--- src/rtl/serial_adder_if.sv ---
// Handshake and operand bus for the bit-serial adder.
// The master drives the request and operands; the slave returns status and result.
interface serial_adder_if #(
    parameter int WIDTH = 8
);
    logic             start;
    logic [WIDTH-1:0] A;
    logic [WIDTH-1:0] B;
    logic             Cin;
    logic             busy;
    logic             done;
    logic [WIDTH-1:0] S;
    logic             Cout;

    modport master (
        output start, A, B, Cin,
        input  busy, done, S, Cout
    );

    modport slave (
        input  start, A, B, Cin,
        output busy, done, S, Cout
    );
endinterface

--- src/rtl/serial_adder.sv ---
// Bit-serial adder: one operand bit per clock, LSB first, with a registered carry.
// A start/busy/done handshake frames each WIDTH-cycle operation.
module serial_adder_fa (
    input  logic i_a,
    input  logic i_b,
    input  logic i_c,
    output logic o_s,
    output logic o_c
);
    assign o_s = i_a ^ i_b ^ i_c;
    assign o_c = (i_a & i_b) | (i_a & i_c) | (i_b & i_c);
endmodule

module serial_adder #(
    parameter int WIDTH = 8
) (
    input  logic          clk,
    input  logic          rst,
    serial_adder_if.slave bus
);
    // One extra counter bit keeps the WIDTH-1 compare from ever wrapping.
    localparam int CW = $clog2(WIDTH) + 1;

    typedef enum logic [1:0] {IDLE, RUN, DONE} state_t;

    state_t           r_state;
    state_t           w_state_nxt;
    logic [WIDTH-1:0] r_opA;
    logic [WIDTH-1:0] r_opB;
    logic [WIDTH-1:0] r_sum;
    logic [WIDTH-1:0] r_S;
    logic             r_carry;
    logic             r_cout;
    logic [CW-1:0]    r_cnt;

    logic             w_sum_bit;
    logic             w_carry_nxt;
    logic             w_last;
    logic [WIDTH-1:0] w_sum_shift;
    logic [WIDTH-1:0] w_opA_shift;
    logic [WIDTH-1:0] w_opB_shift;

    serial_adder_fa u_fa (
        .i_a (r_opA[0]),
        .i_b (r_opB[0]),
        .i_c (r_carry),
        .o_s (w_sum_bit),
        .o_c (w_carry_nxt)
    );

    assign w_last = (r_cnt == CW'(WIDTH - 1));

    generate
        if (WIDTH == 1) begin : g_w1
            assign w_sum_shift = w_sum_bit;
            assign w_opA_shift = 1'b0;
            assign w_opB_shift = 1'b0;
        end else begin : g_wn
            assign w_sum_shift = {w_sum_bit, r_sum[WIDTH-1:1]};
            assign w_opA_shift = {1'b0, r_opA[WIDTH-1:1]};
            assign w_opB_shift = {1'b0, r_opB[WIDTH-1:1]};
        end
    endgenerate

    always_ff @(posedge clk or posedge rst) begin
        if (rst) r_state <= IDLE;
        else     r_state <= w_state_nxt;
    end

    always_comb begin
        w_state_nxt = r_state;
        case (r_state)
            IDLE:    if (bus.start) w_state_nxt = RUN;
            RUN:     if (w_last)    w_state_nxt = DONE;
            DONE:    w_state_nxt = IDLE;
            default: w_state_nxt = IDLE;
        endcase
    end

    always_ff @(posedge clk or posedge rst) begin
        if (rst) begin
            r_opA   <= '0;
            r_opB   <= '0;
            r_sum   <= '0;
            r_carry <= 1'b0;
            r_cnt   <= '0;
            r_S     <= '0;
            r_cout  <= 1'b0;
        end else begin
            case (r_state)
                IDLE: if (bus.start) begin
                    r_opA   <= bus.A;
                    r_opB   <= bus.B;
                    r_carry <= bus.Cin;
                    r_cnt   <= '0;
                end
                RUN: begin
                    r_opA   <= w_opA_shift;
                    r_opB   <= w_opB_shift;
                    r_sum   <= w_sum_shift;
                    r_carry <= w_carry_nxt;
                    r_cnt   <= r_cnt + 1'b1;
                    // Result registers only move on completion; they hold through IDLE and the next RUN.
                    if (w_last) begin
                        r_S    <= w_sum_shift;
                        r_cout <= w_carry_nxt;
                    end
                end
                default: ;
            endcase
        end
    end

    assign bus.busy = (r_state == RUN);
    assign bus.done = (r_state == DONE);
    assign bus.S    = r_S;
    assign bus.Cout = r_cout;
endmodule

--- src/flat_wrapper.sv ---
// flat-port wrapper written by rule: the top's interface ports become plain ports
module serial_adder_flat 
#(
    parameter int WIDTH = 8
)
  (clk, rst, bus_start, bus_A, bus_B, bus_Cin, bus_busy, bus_done, bus_S, bus_Cout);
  serial_adder_if #(.WIDTH(WIDTH)) bus_i ();
  input  logic clk;
  input  logic rst;
  input wire logic [$bits(bus_i.start)-1:0] bus_start;
  input wire logic [$bits(bus_i.A)-1:0] bus_A;
  input wire logic [$bits(bus_i.B)-1:0] bus_B;
  input wire logic [$bits(bus_i.Cin)-1:0] bus_Cin;
  output wire logic [$bits(bus_i.busy)-1:0] bus_busy;
  output wire logic [$bits(bus_i.done)-1:0] bus_done;
  output wire logic [$bits(bus_i.S)-1:0] bus_S;
  output wire logic [$bits(bus_i.Cout)-1:0] bus_Cout;
  assign bus_i.start = bus_start;
  assign bus_i.A = bus_A;
  assign bus_i.B = bus_B;
  assign bus_i.Cin = bus_Cin;
  assign bus_busy = bus_i.busy;
  assign bus_done = bus_i.done;
  assign bus_S = bus_i.S;
  assign bus_Cout = bus_i.Cout;
  serial_adder #(.WIDTH(WIDTH)) u_core (.clk(clk), .rst(rst), .bus(bus_i));
endmodule
--- config.mk ---
export PLATFORM = asap7
export DESIGN_NAME = serial_adder_flat
export DESIGN_NICKNAME = d
export VERILOG_FILES = /design/src/rtl/serial_adder_if.sv /design/src/rtl/serial_adder.sv /design/src/flat_wrapper.sv
export SDC_FILE = /design/constraint.sdc
export NUM_CORES = 1
export LEC_CHECK = 0
export ABC_CLOCK_PERIOD_IN_PS = 180
export BUFFER_PORTS_ARGS = -buffer_cell BUFx4_ASAP7_75t_R
export CORE_MARGIN = 3
export CORE_UTILIZATION = 45
export CORNER = BC
export DETAILED_ROUTE_END_ITERATION = 8
export HOLD_SLACK_MARGIN = 6.0
export PLACE_DENSITY = 0.77
export SYNTH_ARGS = -nofsm -noshare
export SYNTH_HDL_FRONTEND = slang
export SYNTH_SLANG_ARGS = --single-unit
--- constraint.sdc ---
# times in ps, capacitances in fF
create_clock -name clk -period 180 [get_ports clk]
set_input_delay 0 -clock clk [delete_from_list [all_inputs] [get_ports clk]]
set_output_delay 0 -clock clk [all_outputs]
set_load 0.5 [all_outputs]
==> flow_summary.yaml, run 1 <==
logic_synthesis:
  yosysTopAreaCell: "DFFASRHQNx1"
  netlist_top_cells_area: "DFFASRHQNx1 52%, AOI21x1 12%, OA211x2 6.2%"
  syn_inst: 189
  ys_seq_elements: 39
  synth_async_sr_flop_share: 1.000
  synth_seq_area_share: 0.5200
  yosys.cell_count.top_type: "DFFASRHQNx1"
  syn_area_um2: 28.43
  yosysTopAreaCellShare: 0.5200
  yosys_warnings: 1
  yosys-top-cells-count: "39 x DFFASRHQNx1, 33 x INVx1, 30 x AOI21x1"
  syn_area_per_cell_um2: 0.1504
  synth_ff_type: "DFFASRHQNx1"
  synth_cell_type_count: 25
sta:
  fin_skew_ps: 3.530
  tns_ps: 0
  period_share: 0.9567
  tightestPinTransition_ps: 98.45
  drv_slew: 0
  fmax_mhz: 5807
  hold_slack_ps: 8.633
  post-route-min-period_ps: 172.2
  rsz0062_at_grt: "no"
  hold_viol_final: 0
  setup_viol: 0
  slew_headroom: 0.6923
layout:
  stdcell_count: 357
  fin_nets: 321
  syn_to_final_growth_pct: 33.90
  insertedDiodeCount: 0
  layout-drive-gt1-share: 0.4020
  final_cell_area_um2: 38.07
power_and_ir_drop:
  pwr-share-comb: 0.511
  ir_worst_vdd_mv: 9.558
  swShare: 0.3630
  leakage_uw: 0.01842
  p_sw_uw: 662.2
  cellPowerDensity_mw_per_mm2: 47910
  pwr-share-clk: 0.115
  pwr-share-seq: 0.374
  p_int_uw: 1162
floorplanning:
  num_io_pins: 31
  std_cell_rows: 28
  core-area_um2: 59.60
  die_area_um2: 194.5
  start_util: 0.4770
  fp.dieW_um: 13.95
  die_y_um: 13.95
drt:
  detail_route.iter0.violations: 58
  vias: 2033
  drt-total-wl_um: 554
  wl_per_cell_um: 1.552
  first_pass_iters: 4
  drc: 0
  drtAntennaViolNets: 0
  via_per_inst: 5.695
worst_setup_path:
  cp.arrival_ps: 172
  setup.worst_path.class: "flip-flop to primary output"
  rr_worst_depth: 4
  crit_buf_inv: 3
  worst-path-stages: 4
  cp.required_ps: 180
  cp_cell_sequence: "INVx5 -> NAND2x2 -> INVx6 -> BUFx4"
  cp-start-kind: "flip-flop"
  reg2reg_setup_slack_ps: 9
  endpoint: "bus_busy"
  r2r-end: "u_core.r_opB[1]"
  cp_top_family: "flip-flops"
  crit_path_top_delay_cell: "DFFASRHQNx1"
  end_kind: "primary output"
  max_stage_delay_ps: 60
  crit_fanout: 18
  crit_start: "u_core.r_state[0]"
  worstReg2RegStart: "u_core.r_state[0]"
global_routing:
  grt_pass1_vias: 1994
  overflow: 0
  track_usage: 0.03593
  grt_pass1_wl_um: 914
  grt_max_degree: 40
clocking:
  cts_sinks: 39
  cts.clk_slew.worst_paths_ps: 27
  cts_tree: "built"
  insertion_delay_ps: 39
  cts_made_buffers: 5
  clk_path_buf_depth: 2
  cts_setup_buffers: 0
  cts_root_buf: "BUFx2"
  cts.htree.levels: 2
flow_run:
  max-cap-violations: 0
worst_hold_path:
  hp-class: "input port to asynchronous set/reset pin"
placement:
  place_congestion: 0.5294
  dpl_cell_area_um2: 34.39
  port_buffers: 30
  dp_hpwl_um: 397.2
  placed_cells: 311
outcome:
  status: "completed"
[tightest hold or removal path, stage by stage]
cell and delay (ps):
BUFx2 11, BUFx4 17, BUFx2 13, INVx1 5, BUFx3 32
[cell usage in the layout (no fill, tap or decap), drive strengths merged]
master | netlist | layout
OR2 | 1 | 1
INV | 37 | 38
AND2 | 11 | 11
AOI21 | 30 | 30
AO22 | 3 | 3
OR4 | 2 | 2
OA211 | 15 | 15
AND3 | 9 | 9
TIEHI | 1 | 39
OA21 | 3 | 3
BUF | 12 | 85
OR3 | 15 | 15
NAND2 | 2 | 2
OAI21 | 2 | 2
FA | 1 | 1
AO21 | 6 | 6
DFFASRHQN | 39 | 39
[cell type report]
| cell class | instances | area [µm²] |
|---|---|---|
| Tie cell | 39 | 1.706 |
| Clock inverter | 1 | 0.07290 |
| Timing Repair Buffer | 78 | 6.823 |
| Tap cell | 56 | 1.633 |
| Multi-Input combinational cell | 100 | 10.50 |
| Sequential cell | 39 | 14.78 |
| Fill cell | 312 | 21.53 |
| Inverter | 37 | 1.779 |
| Clock buffer | 7 | 0.7727 |
[sequential cells by signal (all words and copies together), names as in the netlist]
signal and cells:
u_core.r_opB 8, u_core.bus.Cout 1, u_core.r_carry 1, u_core.bus.S 8, u_core.r_sum 7, u_core.r_cnt 4, u_core.r_opA 8, u_core.r_state 2
[power groups by stage]
stage          registers (µW)  clock network [µW]  logic, µW
2_1_floorplan             678                   0        787
3_3_place_gp              691                   0        902
3_5_place_dp              692                   0        916
4_1_cts                   681                 212        936
5_1_grt                   692                 223        979
6_report                  682                 211        932
[cell families after synthesis]
kind of cell,after synthesis,synth area share
fa+ha+maj,1,0.007179
compound gates,59,0.2359
flops,39,0.5200
buf+inv,49,0.1092
other cells,1,0.001538
simple gates,40,0.1262
[timing repair]
| item | 4_1_cts | 5_1_grt |
|---|---|---|
| endpoints found under the hold margin | 57 | 0 |
| setup endpoints to repair | 0 | 1 |
| resized for setup | 0 | 2 |
| hold buffers | 38 | 0 |
[stage by stage]
stage	total power [µW]	utilization	setup WS (ps)
floorplan	1464	-	20.69
global placement	1593	0.5771	13.46
detailed placement	1608	0.5771	13.37
CTS	1830	0.6377	8.529
global route	1894	0.6387	2.002
finish	1824	0.6387	7.794
[worst min path at each step]
stage	start	endpoint	slack, ps	cells after the start
2_1_floorplan	bus_A[7]	u_core.r_opA[7]	2	1
3_3_place_gp	bus_B[7]	u_core.r_opB[7]	20	2
3_5_place_dp	bus_B[7]	u_core.r_opB[7]	20	2
4_1_cts	bus_A[0]	u_core.r_opA[0]	9	4
5_1_grt	bus_A[0]	u_core.r_opA[0]	8	4
6_report	rst	u_core.bus.S[1]	9	5
[metal layers]
metal,global-route usage,wire [µm]
M6,0,0
M3,0.06896,267
M5,0.02362,48
M2,0.07185,197
M7,0,0
M4,0.01152,40
No activity file was read; power rests on OpenSTA's default activity.
==> run 2: changes to the inputs <==
--- a/config.mk
+++ b/config.mk
@@ -5,14 +5,16 @@
 export SDC_FILE = /design/constraint.sdc
 export NUM_CORES = 1
 export LEC_CHECK = 0
-export ABC_CLOCK_PERIOD_IN_PS = 180
+export ABC_CLOCK_PERIOD_IN_PS = 220
 export BUFFER_PORTS_ARGS = -buffer_cell BUFx4_ASAP7_75t_R
+export CELL_PAD_IN_SITES_DETAIL_PLACEMENT = 1
+export CELL_PAD_IN_SITES_GLOBAL_PLACEMENT = 2
 export CORE_MARGIN = 3
-export CORE_UTILIZATION = 45
+export CORE_UTILIZATION = 42
 export CORNER = BC
 export DETAILED_ROUTE_END_ITERATION = 8
 export HOLD_SLACK_MARGIN = 6.0
-export PLACE_DENSITY = 0.77
+export PLACE_DENSITY = 0.95
 export SYNTH_ARGS = -nofsm -noshare
 export SYNTH_HDL_FRONTEND = slang
 export SYNTH_SLANG_ARGS = --single-unit
==> constraint.sdc (replaced) <==
# times in ps, capacitances in fF
create_clock -name clk -period 220 [get_ports clk]
set_input_delay 0 -clock clk [delete_from_list [all_inputs] [get_ports clk]]
set_output_delay 0 -clock clk [all_outputs]
set_load 0.5 [all_outputs]
==> run 2 against run 1 <==
Compared with the run above:
- combinational power shrank 18%
- largest cell class unchanged
- sequential power shrank 16%
- routed wire length grew 19%
- clock-buffer cell count decreased by 1
- clock power fell by 36%
- register-to-register slack about the same
- global-route usage increased by 0.63 points
- hold slack got worse by 0.74 ps
- die area rose by 4.0%
==> flow_summary.yaml, run 2 (synthesized netlist as in run 1, its figures left out) <==
outcome:
  status: "completed"
layout:
  insertedDiodeCount: 0
  mostFrequentLayoutCells: "48 x BUFx2, 39 x DFFASRHQNx1, 39 x TIEHIx1"
  stdcell_count: 358
  layout-drive-gt1-share: 0.4000
  fillCellCount: 496
  final_common_cell: "BUFx2"
  fin_nets: 320
  syn_to_final_growth_pct: 32.26
  final_util: 0.5889
floorplanning:
  std_cell_rows: 29
  die_area_um2: 202.4
  core-area_um2: 63.85
  start_util: 0.4453
  num_io_pins: 31
  fp.dieW_um: 14.23
  die_y_um: 14.23
clocking:
  cts.htree.levels: 2
  cts_tree: "built"
  cts-resized-gates: 0
  insertion_delay_ps: 40
  cts_sinks: 39
  cts_root_buf: "BUFx2"
  cts.clk_slew.worst_paths_ps: 29
  cts_made_buffers: 5
  clk_path_buf_depth: 2
worst_setup_path:
  worstReg2RegStart: "u_core.r_state[1]"
  cp.required_ps: 248
  crit_fanout: 18
  reg2reg_setup_slack_ps: 8
  max_stage_delay_ps: 75
  end_kind: "flip-flop"
  cp_cell_sequence: "NAND2x2 -> INVx6 -> OA211x2 -> AOI21x1 -> BUFx2"
  cp-start-kind: "flip-flop"
  setup.worst_path.class: "flip-flop to flip-flop"
  cp_top_family: "flip-flops"
  rr_worst_depth: 5
  cp.arrival_ps: 240
  r2r-end: "u_core.r_opA[4]"
  crit_path_top_delay_cell: "DFFASRHQNx1"
  crit_buf_inv: 2
power_and_ir_drop:
  pwr-share-seq: 0.388
  pwr-share-clk: 0.092
  pwr-share-comb: 0.520
  p_int_uw: 911.3
  swShare: 0.3813
  leakage_uw: 0.01763
  p_sw_uw: 561.7
  ir_worst_vdd_mv: 7.203
  cellPowerDensity_mw_per_mm2: 39170
drt:
  first_pass_iters: 4
  wl_per_cell_um: 1.841
  drtAntennaViolNets: 0
  drc: 0
  drt-total-wl_um: 659
  via_per_inst: 5.844
  detail_route.iter0.violations: 41
  vias: 2092
sta:
  tns_ps: 0
  fin_skew_ps: 4.491
  drv_slew: 0
  period_share: 0.9621
  rsz0062_at_grt: "no"
  tightestPinTransition_ps: 87.20
  post-route-min-period_ps: 211.7
  hold_viol_final: 0
  setup_viol: 0
  slew_headroom: 0.7275
  fmax_mhz: 4725
global_routing:
  track_usage: 0.04226
  grt_pass1_wl_um: 1075
  overflow: 0
  grt_max_degree: 40
  grt_pass1_vias: 2077
placement:
  place_congestion: 0.5306
  port_buffers: 30
  dp_hpwl_um: 434.2
  placed_cells: 308
worst_hold_path:
  holdPathStages: 4
  hp-start: "bus_A[0]"
  hp-class: "input port to flip-flop"
  min_to: "u_core.r_opA[0]"
flow_run:
  max-cap-violations: 0
[run 2: changes by cell type in the layout (fill, tap and decap cells not counted)]
cell,change
BUFx8,-1
INVx3,+1
BUFx12,-1
BUFx2,+5
BUFx3,-3
BUFx6f,-2
[run 2: worst max path at each step]
stage,startpoint,depth (start not counted),to
floorplan,u_core.r_state[0],7,u_core.r_opA[2]
global placement,u_core.r_cnt[2],4,u_core.r_cnt[3]
detailed placement,u_core.r_state[1],4,u_core.r_cnt[3]
CTS,u_core.r_state[1],3,bus_busy
global route,u_core.r_state[1],5,u_core.r_opA[4]
finish,u_core.r_state[1],5,u_core.r_opA[4]
[run 2: stage by stage]
| step | power, µW | worst slack [ps] | area, µm² | hold WS (ps) |
|---|---|---|---|---|
| 2_1_floorplan | 1198 | 60.69 | 30.09 | 1.948 |
| 3_3_place_gp | 1287 | 30.71 | 33.96 | 19.43 |
| 3_5_place_dp | 1299 | 29.32 | 33.96 | 19.82 |
| 4_1_cts | 1473 | 13.65 | 37.60 | 6.953 |
| 5_1_grt | 1536 | 0.6222 | 37.60 | 7.046 |
| 6_report | 1473 | 8.347 | 37.60 | 7.897 |
[run 2: worst reg2reg max path: stages (launching register included)]
cell and delay, ps:
DFFASRHQNx1 75, NAND2x2 45, INVx6 22, OA211x2 32, AOI21x1 10, BUFx2 16
[run 2: power groups by stage]
stage / registers, µW / clock network (µW) / logic, µW
after floorplan: 554 / 0 / 644
after global placement: 578 / 0 / 708
after detailed placement: 580 / 0 / 719
after CTS: 571 / 136 / 765
after global routing: 581 / 145 / 810
final: 572 / 135 / 766
[run 2: timing repair]
action | in CTS | in global routing
endpoints found under the setup margin | 0 | 0
hold buffers | 42 | 0
hold endpoints to repair | 55 | 0
setup buffers | 0 | 0
[run 2: routing by layer]
| layer | wire length [µm] | up-vias | global-route usage |
|---|---|---|---|
| M1 | - | 800 | - |
| M2 | 232 | 1168 | 0.08661 |
| M3 | 332 | 96 | 0.08385 |
| M4 | 58 | 28 | 0.01708 |
| M5 | 36 | 0 | 0.01816 |
| M6 | 0 | 0 | 0 |
| M7 | 0 | - | 0 |
[run 2: layout make-up]
type                    instances  area [µm²]  share of cell area
repair buffers                 77       6.561              0.1745
multi-input cells             100       10.50              0.2792
clock buffers                   6      0.4374             0.01163
flip-flops and latches         39       14.78              0.3932
tie cells                      39       1.706             0.04537
clock inverters                 2      0.1458            0.003877
well taps                      58       1.691             0.04498
inverters                      37       1.779             0.04731
